--- config.mk ---
export PLATFORM = ihp-sg13g2
export DESIGN_NAME = mbist_march_ctrl_flat
export DESIGN_NICKNAME = d
export VERILOG_FILES = /design/src/rtl/mbist_march_ctrl_if.sv /design/src/rtl/mbist_march_ctrl.sv /design/src/flat_wrapper.sv
export SDC_FILE = /design/constraint.sdc
export NUM_CORES = 1
export LEC_CHECK = 0
export ABC_AREA = 1
export BUFFER_PORTS_ARGS = -buffer_cell sg13g2_buf_4
export CAP_MARGIN = 40
export CORE_MARGIN = 24
export CORE_UTILIZATION = 35
export DETAILED_ROUTE_END_ITERATION = 8
export PLACE_DENSITY_LB_ADDON = 0.15
export RECOVER_POWER = 100
export SKIP_CTS_REPAIR_TIMING = 1
export SYNTH_ARGS = -nofsm -noshare
export SYNTH_HDL_FRONTEND = slang
export SYNTH_SLANG_ARGS = --single-unit
--- constraint.sdc ---
create_clock -name clk -period 1.64 [get_ports clk]
set_clock_uncertainty 0.15 [all_clocks]
set_input_delay 0.246 -clock clk [delete_from_list [all_inputs] [get_ports clk]]
set_output_delay 0.246 -clock clk [all_outputs]
set_load 0.005 [all_outputs]
--- src/rtl/mbist_march_ctrl_if.sv ---
// Sequencer handshake, memory port and failure report of the March C- MBIST controller.
// The controller takes the master view; the sequencer/memory side takes the slave view.
interface mbist_march_ctrl_if #(
   parameter int DATA_WIDTH = 8,
   parameter int ADDR_WIDTH = 8,
   parameter int CNT_WIDTH  = 16
);
   logic                  start;
   logic                  write_read;
   logic [ADDR_WIDTH-1:0] address;
   logic [DATA_WIDTH-1:0] wdata;
   logic [DATA_WIDTH-1:0] rdata;
   logic                  busy;
   logic                  done;
   logic                  fail;
   logic [ADDR_WIDTH-1:0] fail_addr;
   logic [2:0]            fail_element;
   logic [DATA_WIDTH-1:0] fail_data;
   logic [CNT_WIDTH-1:0]  fail_cnt;

   modport master (
      input  start, rdata,
      output write_read, address, wdata, busy, done,
             fail, fail_addr, fail_element, fail_data, fail_cnt
   );

   modport slave (
      output start, rdata,
      input  write_read, address, wdata, busy, done,
             fail, fail_addr, fail_element, fail_data, fail_cnt
   );
endinterface

--- src/rtl/mbist_march_ctrl.sv ---
// March C- MBIST initiator: sequences E0..E5 over 0..LAST_ADDR on a single-port memory,
// compares read data through a 2-deep tag line and reports the first miscompare plus a count.
module mbist_march_ctrl #(
   parameter int DATA_WIDTH = 8,
   parameter int ADDR_WIDTH = 8,
   parameter int LAST_ADDR  = 255,
   parameter int CNT_WIDTH  = 16
) (
   input  logic               clk,
   input  logic               rst_n,
   mbist_march_ctrl_if.master bus
);

   typedef enum logic [2:0] {
      S_IDLE,
      S_SETUP,
      S_RUN,
      S_GAP,
      S_DRAIN,
      S_DONE
   } state_t;

   typedef struct packed {
      logic has_read;
      logic has_write;
      logic read_ones;
      logic write_ones;
      logic down;
   } elem_t;

   typedef struct packed {
      logic                  valid;
      logic [DATA_WIDTH-1:0] expected;
      logic [ADDR_WIDTH-1:0] addr;
      logic [2:0]            element;
   } tag_t;

   localparam logic [ADDR_WIDTH-1:0] ADDR_LAST = ADDR_WIDTH'(LAST_ADDR);
   localparam logic [2:0]            ELEM_LAST = 3'd5;

   // E0 up(w0); E1 up(r0,w1); E2 up(r1,w0); E3 down(r0,w1); E4 down(r1,w0); E5 up(r0)
   function automatic elem_t elem_info(input logic [2:0] e);
      elem_t info;
      case (e)
         3'd0:    info = '{has_read: 1'b0, has_write: 1'b1, read_ones: 1'b0, write_ones: 1'b0, down: 1'b0};
         3'd1:    info = '{has_read: 1'b1, has_write: 1'b1, read_ones: 1'b0, write_ones: 1'b1, down: 1'b0};
         3'd2:    info = '{has_read: 1'b1, has_write: 1'b1, read_ones: 1'b1, write_ones: 1'b0, down: 1'b0};
         3'd3:    info = '{has_read: 1'b1, has_write: 1'b1, read_ones: 1'b0, write_ones: 1'b1, down: 1'b1};
         3'd4:    info = '{has_read: 1'b1, has_write: 1'b1, read_ones: 1'b1, write_ones: 1'b0, down: 1'b1};
         default: info = '{has_read: 1'b1, has_write: 1'b0, read_ones: 1'b0, write_ones: 1'b0, down: 1'b0};
      endcase
      return info;
   endfunction

   function automatic logic [DATA_WIDTH-1:0] background(input logic ones);
      return {DATA_WIDTH{ones}};
   endfunction

   function automatic logic [ADDR_WIDTH-1:0] first_addr(input elem_t info);
      return info.down ? ADDR_LAST : '0;
   endfunction

   function automatic logic [ADDR_WIDTH-1:0] final_addr(input elem_t info);
      return info.down ? '0 : ADDR_LAST;
   endfunction

   state_t                state_q, state_d;
   logic [2:0]            elem_q, elem_d;
   logic                  phase_q, phase_d;
   logic [ADDR_WIDTH-1:0] addr_q, addr_d;
   logic [DATA_WIDTH-1:0] wdata_q, wdata_d;
   logic                  drain_q, drain_d;
   tag_t                  tag1_q, tag2_q, tag_in;
   logic                  start_accept;
   logic                  write_op;
   elem_t                 cur, nxt;

   logic                  fail_q;
   logic [ADDR_WIDTH-1:0] fail_addr_q;
   logic [2:0]            fail_elem_q;
   logic [DATA_WIDTH-1:0] fail_data_q;
   logic [CNT_WIDTH-1:0]  fail_cnt_q;
   logic                  miscompare;

   // NOTE: every variable gets a default before the case statement, so no path
   // leaves one unassigned and no latch is inferred.
   always_comb begin
      state_d      = state_q;
      elem_d       = elem_q;
      phase_d      = phase_q;
      addr_d       = addr_q;
      wdata_d      = wdata_q;
      drain_d      = drain_q;
      tag_in       = '0;
      start_accept = 1'b0;
      write_op     = 1'b0;
      cur          = elem_info(elem_q);
      nxt          = elem_info(elem_q + 3'd1);

      case (state_q)
         S_IDLE, S_DONE: begin
            if (bus.start) begin
               start_accept = 1'b1;
               state_d      = S_SETUP;
               elem_d       = '0;
               phase_d      = 1'b0;
               // Background must be on wdata during SETUP, ahead of E0's first write.
               wdata_d      = background(elem_info(3'd0).write_ones);
            end
         end

         S_SETUP: begin
            state_d = S_RUN;
            addr_d  = first_addr(cur);
         end

         S_RUN: begin
            write_op = cur.has_read ? (cur.has_write && phase_q) : 1'b1;
            if (!write_op) begin
               tag_in = '{valid:    1'b1,
                          expected: background(cur.read_ones),
                          addr:     addr_q,
                          element:  elem_q};
            end

            if (cur.has_read && cur.has_write && !phase_q) begin
               phase_d = 1'b1;
            end else begin
               phase_d = 1'b0;
               if (addr_q == final_addr(cur)) begin
                  if (elem_q == ELEM_LAST) begin
                     state_d = S_DRAIN;
                     drain_d = 1'b0;
                  end else begin
                     state_d = S_GAP;
                     elem_d  = elem_q + 3'd1;
                     wdata_d = background(nxt.write_ones);
                  end
               end else begin
                  addr_d = cur.down ? addr_q - ADDR_WIDTH'(1) : addr_q + ADDR_WIDTH'(1);
               end
            end
         end

         S_GAP: begin
            state_d = S_RUN;
            addr_d  = first_addr(cur);
         end

         S_DRAIN: begin
            if (drain_q) state_d = S_DONE;
            else         drain_d = 1'b1;
         end

         default: state_d = S_IDLE;
      endcase
   end

   // NOTE: state is updated with non-blocking assignments so every register
   // samples the pre-edge values, independent of statement order.
   always_ff @(posedge clk) begin
      if (!rst_n) begin
         state_q <= S_IDLE;
         elem_q  <= '0;
         phase_q <= 1'b0;
         addr_q  <= '0;
         wdata_q <= '0;
         drain_q <= 1'b0;
         // NOTE: the tag line is reset so that reads in flight when a run is
         // aborted are never compared against the next run's read data.
         tag1_q  <= '0;
         tag2_q  <= '0;
      end else begin
         state_q <= state_d;
         elem_q  <= elem_d;
         phase_q <= phase_d;
         addr_q  <= addr_d;
         wdata_q <= wdata_d;
         drain_q <= drain_d;
         tag1_q  <= tag_in;
         tag2_q  <= tag1_q;
      end
   end

   assign miscompare = tag2_q.valid && (bus.rdata != tag2_q.expected);

   always_ff @(posedge clk) begin
      if (!rst_n || start_accept) begin
         fail_q      <= 1'b0;
         fail_addr_q <= '0;
         fail_elem_q <= '0;
         fail_data_q <= '0;
         fail_cnt_q  <= '0;
      end else if (miscompare) begin
         if (fail_cnt_q != '1) fail_cnt_q <= fail_cnt_q + CNT_WIDTH'(1);
         if (!fail_q) begin
            fail_q      <= 1'b1;
            fail_addr_q <= tag2_q.addr;
            fail_elem_q <= tag2_q.element;
            fail_data_q <= bus.rdata ^ tag2_q.expected;
         end
      end
   end

   assign bus.write_read   = write_op;
   assign bus.address      = addr_q;
   assign bus.wdata        = wdata_q;
   assign bus.busy         = (state_q == S_SETUP) || (state_q == S_RUN) ||
                             (state_q == S_GAP)   || (state_q == S_DRAIN);
   assign bus.done         = (state_q == S_DONE);
   assign bus.fail         = fail_q;
   assign bus.fail_addr    = fail_addr_q;
   assign bus.fail_element = fail_elem_q;
   assign bus.fail_data    = fail_data_q;
   assign bus.fail_cnt     = fail_cnt_q;

endmodule

--- src/flat_wrapper.sv ---
// flat-port wrapper written by rule: the top's interface ports become plain ports
module mbist_march_ctrl_flat 
#(
   parameter int DATA_WIDTH = 8,
   parameter int ADDR_WIDTH = 8,
   parameter int LAST_ADDR  = 255,
   parameter int CNT_WIDTH  = 16
)
  (clk, rst_n, bus_start, bus_rdata, bus_write_read, bus_address, bus_wdata, bus_busy, bus_done, bus_fail, bus_fail_addr, bus_fail_element, bus_fail_data, bus_fail_cnt);
  mbist_march_ctrl_if #(.DATA_WIDTH(DATA_WIDTH), .ADDR_WIDTH(ADDR_WIDTH), .CNT_WIDTH(CNT_WIDTH)) bus_i ();
  input  logic clk;
  input  logic rst_n;
  input wire logic [$bits(bus_i.start)-1:0] bus_start;
  input wire logic [$bits(bus_i.rdata)-1:0] bus_rdata;
  output wire logic [$bits(bus_i.write_read)-1:0] bus_write_read;
  output wire logic [$bits(bus_i.address)-1:0] bus_address;
  output wire logic [$bits(bus_i.wdata)-1:0] bus_wdata;
  output wire logic [$bits(bus_i.busy)-1:0] bus_busy;
  output wire logic [$bits(bus_i.done)-1:0] bus_done;
  output wire logic [$bits(bus_i.fail)-1:0] bus_fail;
  output wire logic [$bits(bus_i.fail_addr)-1:0] bus_fail_addr;
  output wire logic [$bits(bus_i.fail_element)-1:0] bus_fail_element;
  output wire logic [$bits(bus_i.fail_data)-1:0] bus_fail_data;
  output wire logic [$bits(bus_i.fail_cnt)-1:0] bus_fail_cnt;
  assign bus_i.start = bus_start;
  assign bus_i.rdata = bus_rdata;
  assign bus_write_read = bus_i.write_read;
  assign bus_address = bus_i.address;
  assign bus_wdata = bus_i.wdata;
  assign bus_busy = bus_i.busy;
  assign bus_done = bus_i.done;
  assign bus_fail = bus_i.fail;
  assign bus_fail_addr = bus_i.fail_addr;
  assign bus_fail_element = bus_i.fail_element;
  assign bus_fail_data = bus_i.fail_data;
  assign bus_fail_cnt = bus_i.fail_cnt;
  mbist_march_ctrl #(.DATA_WIDTH(DATA_WIDTH), .ADDR_WIDTH(ADDR_WIDTH), .LAST_ADDR(LAST_ADDR), .CNT_WIDTH(CNT_WIDTH)) u_core (.clk(clk), .rst_n(rst_n), .bus(bus_i));
endmodule
Word level (Yosys, flattened, before mapping)
Index checks and enable logic that the tools add are counted.
{ "totals": {"regBits": 86, "in_bits": 11, "word_cells": 114, "output_inout_bits": 55} }
{ "classes": {"n_eq_ne": 24, "addsub": 4, "bitwise": 4, "reduce_logical": 27, "mux": 36} }
{ "ops": {"columns": ["cell", "count"], "rows": [
  ["8-bit 2-to-1 mux", 9],
  ["8-bit one-hot mux with 2 select lines", 2],
  ["3-bit 2-to-1 mux", 9],
  ["5-bit one-hot mux with 5 select lines", 1],
  ["20-bit 2-to-1 mux", 1],
  ["3-bit by 2-bit equality test with 1-bit output, second input constant", 6],
  ["16-bit by 1-bit adder with 16-bit output, second input constant", 1],
  ["16-bit != test, second input constant", 1],
  ["3-bit equality test, second input constant", 5],
  ["3-bit one-hot mux with 4 select lines", 1],
  ["2-bit one-hot mux with 5 select lines", 1],
  ["3-bit by 1-bit equality test with 1-bit output, second input constant", 3],
  ["3-bit logical NOT", 3],
  ["1-bit 2-to-1 mux", 9],
  ["8-bit by 1-bit adder with 8-bit output, second input constant", 1],
  ["8-bit equality test", 1],
  ["2-bit != test, second input constant", 4],
  ["8-bit != test", 1],
  ["2-bit AND reduction", 4],
  ["4-bit AND reduction", 2],
  ["8-bit by 1-bit subtractor with 8-bit output, second input constant", 1],
  ["8-bit XOR", 1],
  ["2-bit by 1-bit != test with 1-bit output, second input constant", 3],
  ["3-bit one-hot mux with 2 select lines", 1],
  ["11 further kinds", 24]
]} }

Longest topological paths before layout
Gate-level depths: netlist (run 1).
{ "logic_depth": {"ltp_word": 7, "depth_mapped": 15} }

Worst setup path before layout (run 1)
Ideal clock, no wire load.
{ "synth_path": {"path_type": "register to register", "start": "reg u_core.elem_q[2]", "end": "reg u_core.elem_q[1]", "path_stages_with_launch": 14, "setup_time_ps": 126, "n_path_buf": 1, "path_slack_ps": -2, "period_less_slack_ps": 1642, "t_arrival_ps": 1366, "cell_sequence": "dfrbpq_1 > inv_8 > nand3_1 > nand2_2 > buf_8 > xnor2_1 > inv_2 > nor3_2 > nand4_1 > a21oi_2 > nand2_2 > nor2b_2 > nand3b_1 > a21oi_1"} }
{ "synth_between": {"elab_chain_cells": 6} }
{ "synth_rtl": {"columns": ["item", "line_no", "text"], "rows": [
  ["start: declaration", "mbist_march_ctrl.sv:68", "logic [2:0] elem_q, elem_d;"],
  ["start signal: assignment", "mbist_march_ctrl.sv:175", "elem_q <= elem_d;"],
  ["3-bit equality test, or another cell as far along", "mbist_march_ctrl.sv:44", "case (e)"],
  ["5-bit one-hot mux with 5 select lines", "mbist_march_ctrl.sv:44", null],
  ["8-bit 2-to-1 mux or 1-bit logical AND (tied branches)", "mbist_march_ctrl.sv:64, mbist_march_ctrl.sv:126", null],
  ["8-bit equality test or 1-bit logical AND (tied branches)", "mbist_march_ctrl.sv:130, mbist_march_ctrl.sv:126", null],
  ["2-bit by 1-bit != test with 1-bit output (no source line) or 2-bit != test (tied branches)", null, null],
  ["5-bit AND reduction (no source line) (*)", null, null]
]} }
Mark *: on every way between the ends. The rest lies on a longest branch, timed or not.
A chain may end at the register's enable or synchronous reset.

Worst setup path in the final report (run 1)
Same ends and word-level chain as after synthesis.

==> impl_metrics.ini, run 1 <==
[global_routing]
grt.overflow.total = 0
antenna_found_initial = 0
grt_pass1_wl_um = 19300
grt_max_degree = 17
grt_pass1_vias = 3203
grt_usage_pct = 4.787

[critical_path]
critPathSlowestCell = dfrbpq_2
path_common_cell = nand2_2
worstPathCellList = inv_8, nand3_1, nand2_2, buf_1, nand2_2, nand2_2, nor3_2, nand4_1, buf_2, a21oi_2, nand2_2, nor2b_2, nand3b_1, a21oi_1
cpPeakStageDelay_ns = 0.23
critPathArrivalTime_ns = 1.72
rr_worst_depth = 14
endpoint_kind = flip-flop
path_max_fanout = 7
critPathKind = flip-flop to flip-flop
cp-start-kind = flip-flop
required_ns = 1.66

[timing]
drv_slew = 0
finalHoldViolations = 0
period_minus_slack_ns = 1.706
worstMarginPinSlew_ns = 0.3050
rsz0062_at_grt = yes
period_share_pct = 104.0
tns_ns = -0.4094
fmax_mhz = 586.0
setup_viol = 11
drv_fanout = 1
setup_slack_ns = -0.06639
relSlewSlack_pct = 87.84

[synth]
ys_seq_area_share_pct = 56.87
ys_warn_count = 1
ys_seq_elements = 79
yosys.cell_types.count = 29
synth_top_flop_cell = dfrbpq_1
avgSynthCellArea_sq_um = 15.75
synthCells = 432
syn_area_sq_um = 6806

[floorplan]
fp-row-count = 36
chipHeight_um = 187.4
dieArea_sq_um = 35140
die_x_um = 187.4
core_sq_um = 18940
io_pins = 66
tapCellCount = 0
start_util_pct = 35.93

[routing]
dr.pass1.iters = 4
first_iter_violations = 149
viasPerCell = 4.820
wirelength_um = 12420
antenna_left = 0
wl_per_cell_um = 18.94
drc_errors = 0
vias = 3162

[cts]
cts_tree = built
cts.sinks = 79
clk_pin_slew_ns = 0.03
clock_latency_ns = 0.29
cts_buffers = 17
clk_path_buf_depth = 2
htreeDepth = 4
cts-root-buf = buf_8

[pwr]
powerDensity_nw_per_um2 = 636.4
leakagePower_nw = 630.8
peakVddDrop_v = 0.005682

[placement]
portBuffers = 65
place_congestion = 0.5077
hpwlAfterDp_um = 9739
placed_area_sq_um = 8604
place_ws_ns = -0.04469

[final_layout]
antenna_cells = 0
area_growth_pct = 41.80
multi_input_area_sq_um = 2431
utilization_pct = 50.95
fin_nets = 654
area.sequential_sq_um = 3872
layout_commonest_cell = tiehi
n_fill_cell = 1100
mostFrequentLayoutCells = tiehi, buf_1, dfrbpq_1
layout-drive-gt1-share_pct = 12.96
stdcell_area_sq_um = 9651

[hold_path]
hold_path_class = primary input to flip-flop
hold_depth = 3

[outcome]
violations = max-fanout violations, negative setup slack
status = finished with violations

[job]
drv_cap = 0
==> through the flow <==
stage	instances	hold WS [ns]	power, W
final	656	0.01438	0.006142
after global routing	656	0.004422	0.006418
after global placement	612	0.09329	0.003909
after detailed placement	612	0.09441	0.003913
after CTS	644	0.007861	0.006138
after floorplan	510	0.09123	0.003428
==> cells in the mapped netlist (2+ instances only) <==
| master | number | share of area, % |
|---|---|---|
| buf_1 | 19 | 2.0 |
| nor2b_2 | 3 | 0.56 |
| dfrbpq_1 | 79 | 57 |
| xor2_1 | 5 | 1.1 |
| a21oi_1 | 55 | 7.3 |
| nor2b_1 | 6 | 0.80 |
| inv_1 | 67 | 5.4 |
| nand4_1 | 4 | 0.64 |
| inv_2 | 3 | 0.32 |
| and2_1 | 2 | 0.27 |
| nand3_1 | 14 | 1.9 |
| nand2_1 | 48 | 5.1 |
| nor3_1 | 16 | 2.1 |
| nand3b_1 | 5 | 0.93 |
| xnor2_1 | 9 | 1.9 |
| nand2b_1 | 3 | 0.40 |
| nor2_1 | 38 | 4.1 |
| nand2_2 | 5 | 0.80 |
| o21ai_1 | 41 | 5.5 |
==> metal layers <==
metal	track usage [%]	part of all wire (%)	wire [um]	up-vias
Metal4	0	0.31	39	0
Metal3	8.214	46	5704	12
Metal1	-	-	-	1808
Metal2	11.24	54	6679	1342
Metal5	0	0	0	-
==> sequential cells by signal (all words and copies together) (netlist names) <==
register and cells:
u_core.bus.address 8, u_core.bus.fail 1, u_core.bus.fail_addr 8, u_core.bus.fail_cnt 16
u_core.bus.fail_data 8, u_core.bus.fail_element 3, u_core.bus.wdata 1, u_core.drain_q 1
u_core.elem_q 3, u_core.phase_q 1, u_core.state_q 3, u_core.tag1_q 13
u_core.tag2_q 13
==> where the power goes <==
group / internal [W] / total [W] / switching [W]
clock: 0.00155 / 0.00220 / 0.000640
combinational: 0.000478 / 0.00106 / 0.000586
sequential: 0.00279 / 0.00288 / 0.0000904
total: 0.00482 / 0.00614 / 0.00132
==> worst max-delay path: cells and delay by family, from the launching register on <==
kind,cells,cell delay (ns)
DFF,1,0.23
and+or+nand+nor,9,0.78
buffers and inverters,3,0.26
AOI/OAI and AO/OA,2,0.16
==> area by class of cell <==
class	count	share of cell area, %
clock buffer	31	8.817
clock inverter	1	0.05640
inverter	71	4.268
multi-input combinational	260	25.19
sequential	79	40.12
tie	79	5.941
timing repair buffer	135	15.60
==> kinds of logic after synthesis <==
logic type | after synthesis | synth area share, %
and+or+nand+nor | 147 | 18.16
buffers and inverters | 92 | 8.531
AOI/OAI and AO/OA | 99 | 13.36
xor gates and xnor gates | 14 | 2.986
other | 1 | 0.1066
DFF | 79 | 56.87
==> worst paths after layout <==
path | startpoint | end | slack (ns)
max reg2reg | u_core.elem_q[2] | u_core.elem_q[1] | -0.07
max | u_core.elem_q[2] | u_core.elem_q[1] | -0.07
min | rst_n | u_core.drain_q | 0.01
min reg2reg | u_core.tag1_q[11] | u_core.tag2_q[11] | 0.10
Power figures use the tool's default switching activity.
==> run 2: changes to the inputs <==
- CAP_MARGIN: 40 -> 20
- RECOVER_POWER: 100 -> not set
==> impl_metrics.ini, run 2 (synthesis gave the netlist of run 1 again) <==
[routing]
wl_per_cell_um = 18.96
wl_metal4_um = 23
antenna_left = 0
drc_errors = 0
viasPerCell = 4.811
vias = 3156
first_iter_violations = 151
maxUsedRoutingLayer = Metal4
wirelength_um = 12440
metal2_length_um = 6622
dr.pass1.iters = 4
route.metal3.wl_um = 5792

[floorplan]
start_util_pct = 35.93
die_x_um = 187.4
fp-row-count = 36
core_sq_um = 18940
io_pins = 66
dieArea_sq_um = 35140
tapCellCount = 0
chipHeight_um = 187.4

[final_layout]
largest_reg_flops = 16
antenna_cells = 0
mostFrequentLayoutCells = tiehi, dfrbpq_1, buf_1
area_growth_pct = 41.91
layout_commonest_cell = tiehi
layout-drive-gt1-share_pct = 19.05
fin_nets = 654

[timing]
worstMarginPinSlew_ns = 0.3050
finalHoldViolations = 0
relSlewSlack_pct = 87.84
period_share_pct = 104.0
rsz0062_at_grt = yes
drv_slew = 0
period_minus_slack_ns = 1.705
fmax_mhz = 586.6
setup_slack_ns = -0.06486
setup_viol = 10
drv_fanout = 1
hold_ws_ns = 0.01449

[outcome]
violations = max-fanout violations, negative setup slack
status = finished with violations

[global_routing]
grt_pass1_wl_um = 19300
grt_max_degree = 17
grt.overflow.total = 0
grt_usage_pct = 4.787
antenna_found_initial = 0
grt_pass1_vias = 3203

[critical_path]
critPathArrivalTime_ns = 1.72
crit_buf_inv = 3
critPathSlowestCell = dfrbpq_2
crit_family = simple AND/OR/NAND/NOR gates
path_common_cell = nand2_2
worstPathCellList = inv_8, nand3_1, nand2_2, buf_1, nand2_2, nand2_2, nor3_2, nand4_1, buf_2, a21oi_2, nand2_2, nor2b_2, nand3b_1, a21oi_1
rr_worst_depth = 14
cp_num_cells = 14
cpPeakStageDelay_ns = 0.23
cp-start-kind = flip-flop
path_max_fanout = 7
critPathKind = flip-flop to flip-flop
required_ns = 1.66
endpoint_kind = flip-flop

[cts]
htreeDepth = 4
clk_path_buf_depth = 2
cts_tree = built
clk_pin_slew_ns = 0.03
cts.sinks = 79
cts-root-buf = buf_8
clock_latency_ns = 0.29
cts_buffers = 17

[placement]
place_ws_ns = -0.04469
hpwlAfterDp_um = 9739
portBuffers = 65
place_congestion = 0.5077

[pwr]
powerDensity_nw_per_um2 = 637.0
p_seq_share_pct = 46.9
p_int_w = 0.004834
clock_power_share_pct = 35.7
peakVddDrop_v = 0.005685
power_switching_w = 0.001317
combPwrFrac_pct = 17.4
switching_share_pct = 21.41
leakagePower_nw = 637.8

[job]
drv_cap = 0

[hold_path]
hold_depth = 3
hold_path_class = primary input to flip-flop
==> run 2: worst reg2reg max path, stage delays in order, from the launching register on <==
cell and delay [ns]:
dfrbpq_2 0.23, inv_8 0.03, nand3_1 0.05, nand2_2 0.14, buf_1 0.12, nand2_2 0.04, nand2_2 0.06, nor3_2 0.10
nand4_1 0.10, buf_2 0.11, a21oi_2 0.08, nand2_2 0.07, nor2b_2 0.11, nand3b_1 0.11, a21oi_1 0.08
==> run 2: layout make-up <==
type | instances | area (sq um)
clock buffer | 31 | 851.0
inverter | 71 | 411.9
clock inverter | 1 | 5.443
timing repair buffer | 135 | 1513
sequential | 79 | 3872
fill | 1099 | 9284
multi-input combinational | 260 | 2431
tie | 79 | 573.4
==> run 2: metrics by stage <==
step | power, W | cells | util, % | cell area, sq um | setup TNS (ns)
floorplan | 0.003428 | 510 | - | 7374 | 0
CTS | 0.006138 | 644 | 49.94 | 9460 | -0.6697
detailed placement | 0.003913 | 612 | 45.42 | 8604 | -0.4416
global route | 0.006430 | 656 | 50.99 | 9658 | -1.862
finish | 0.006152 | 656 | 50.99 | 9658 | -0.3647
global placement | 0.003909 | 612 | 45.42 | 8604 | -0.1676
==> run 2: final timing paths <==
check,from,to,slack [ns]
setup / recovery,u_core.elem_q[2],u_core.elem_q[1],-0.06
hold / removal,rst_n,u_core.drain_q,0.01
setup reg to reg,u_core.elem_q[2],u_core.elem_q[1],-0.06
hold reg to reg,u_core.tag1_q[11],u_core.tag2_q[11],0.10
==> run 2: layer usage <==
layer | up-vias | track usage, %
Metal5 | - | 0
Metal4 | 0 | 0
Metal3 | 6 | 8.214
Metal2 | 1342 | 11.24
Metal1 | 1808 | -
==> run 2: power by group through the flow <==
stage	combinational (W)	sequential [W]	clock, W
2_1_floorplan	0.000539	0.00289	0
3_3_place_gp	0.000999	0.00291	0
3_5_place_dp	0.00100	0.00291	0
4_1_cts	0.00101	0.00289	0.00224
5_1_grt	0.00120	0.00290	0.00233
6_report	0.00107	0.00289	0.00219
==> run 3: changes to the inputs <==
- BUFFER_PORTS_ARGS: -buffer_cell sg13g2_buf_4 -> not set
- DONT_BUFFER_PORTS: not set -> 1
- clock period: 1.64 -> 1.7 ns (I/O delays scaled with it)
==> impl_metrics.ini, run 3 (synthesis gave the netlist of run 1 again) <==
[global_routing]
grt_pass1_wl_um = 18260
antenna_found_initial = 0
grt_max_degree = 24
grt_pass1_vias = 2920
grt_usage_pct = 4.555
grt.overflow.total = 0

[placement]
dpl.cell_count = 536
hpwlAfterDp_um = 9044
place_congestion = 0.5146
portBuffers = 0

[timing]
drv_slew = 0
worstMarginPinSlew_ns = 0.2565
rsz0062_at_grt = yes
setup_slack_ns = -0.04384
period_share_pct = 102.6
fmax_mhz = 573.4
setup_viol = 6
relSlewSlack_pct = 89.77
finalHoldViolations = 0
drv_fanout = 1
period_minus_slack_ns = 1.744

[floorplan]
tapCellCount = 0
fp-row-count = 36
dieArea_sq_um = 35140
die_x_um = 187.4
core_sq_um = 18940
start_util_pct = 35.93
io_pins = 66
chipHeight_um = 187.4

[cts]
htreeDepth = 4
clk_path_buf_depth = 2
clock_latency_ns = 0.29
clk_pin_slew_ns = 0.03
cts.sinks = 79
cts-root-buf = buf_8
cts_tree = built
cts_buffers = 17

[critical_path]
critPathArrivalTime_ns = 1.76
critPathSlowestCell = dfrbpq_2
cpPeakStageDelay_ns = 0.22
required_ns = 1.71
critPathKind = flip-flop to flip-flop
path_max_fanout = 5
endpoint_kind = flip-flop
crit_buf_inv = 3
crit_family = simple AND/OR/NAND/NOR gates
cp-start-kind = flip-flop
worstPathCellList = inv_8, nand3_1, nand2_2, buf_2, xnor2_1, and3_1, nand4_1, buf_2, a21oi_2, nand2_2, nor2b_2, nand3b_1, a21oi_1

[final_layout]
antenna_cells = 0
mostFrequentLayoutCells = tiehi, dfrbpq_1, inv_1
largest_reg_flops = 16
fin_nets = 594
layout_commonest_cell = tiehi
layout-drive-gt1-share_pct = 12.54
fin_cells = 582
n_fill_cell = 1159
utilization_pct = 46.93
area_growth_pct = 30.63

[routing]
dr.pass1.iters = 4
vias = 2969
metal2_length_um = 6370
first_iter_violations = 101
wirelength_um = 12020
drc_errors = 0
viasPerCell = 5.101
wl_per_cell_um = 20.65
antenna_left = 0
wl_metal4_um = 57
route.metal3.wl_um = 5591
maxUsedRoutingLayer = Metal4

[pwr]
power_switching_w = 0.001219
p_int_w = 0.004462
combPwrFrac_pct = 15.9
switching_share_pct = 21.45
leakagePower_nw = 667.7
clock_power_share_pct = 34.9
peakVddDrop_v = 0.01115
powerDensity_nw_per_um2 = 639.0
p_seq_share_pct = 49.2

[job]
drv_cap = 0

[outcome]
status = finished with violations
violations = max-fanout violations, negative setup slack

[hold_path]
hold_path_class = primary input to flip-flop
## run 3: changes by cell type in the layout (fill, tap and decap cells not counted), sizes merged
cell         previous run  this run
dlygate4sd3             0        23
buf                   166        69
## run 3: worst min-delay path, cell delays in order
cell	delay, ns
nand3_1	0.04
buf_1	0.11
inv_1	0.04
## run 3: power groups by stage
stage / combinational [W] / sequential, W / clock [W]
final: 0.000902 / 0.00280 / 0.00198
after global routing: 0.00102 / 0.00282 / 0.00210
after CTS: 0.000733 / 0.00280 / 0.00204
after detailed placement: 0.000730 / 0.00282 / 0
after global placement: 0.000728 / 0.00282 / 0
after floorplan: 0.000520 / 0.00279 / 0
## run 3: stage by stage
stage / hold WS [ns] / instance area, sq um / worst slack, ns / setup TNS [ns] / total power (W)
6_report: 0.04600 / 8891 / -0.04384 / -0.1521 / 0.005681
5_1_grt: 0.08491 / 8891 / -0.1669 / -1.539 / 0.005947
4_1_cts: -0.1083 / 8305 / -0.09737 / -0.9906 / 0.005569
3_5_place_dp: 0.09483 / 7550 / -0.07399 / -0.7469 / 0.003552
3_3_place_gp: 0.09465 / 7550 / -0.07873 / -0.7488 / 0.003550
2_1_floorplan: 0.09123 / 7372 / 0.05754 / 0 / 0.003306
## run 3: worst paths after layout
| check | depth (start not counted) | slack, ns | endpoint | startpoint |
|---|---|---|---|---|
| worst max-delay path | 13 | -0.04 | u_core.elem_q[1] | u_core.elem_q[2] |
| worst min-delay path | 3 | 0.05 | u_core.tag1_q[19] | rst_n |
| worst max register to register | 13 | -0.04 | u_core.elem_q[1] | u_core.elem_q[2] |
| worst min register to register | 2 | 0.12 | u_core.bus.fail_addr[7] | u_core.tag2_q[10] |
## run 3: area by class of cell
class                           count  area [sq um]  share of cell area (%)
Tie cell                           79         573.4                   6.449
Timing Repair Buffer               75         809.2                   9.102
Sequential cell                    79          3876                   43.59
Inverter                           71         413.7                   4.653
Clock inverter                      1         5.443                 0.06122
Multi-Input combinational cell    260          2464                   27.71
Clock buffer                       17         749.3                   8.429
## run 3: per-layer routing
layer / global-route usage [%] / up-vias
Metal4: 0 / 0
Metal3: 7.953 / 14
Metal2: 10.51 / 1279
Metal1: - / 1676
Metal5: 0 / -
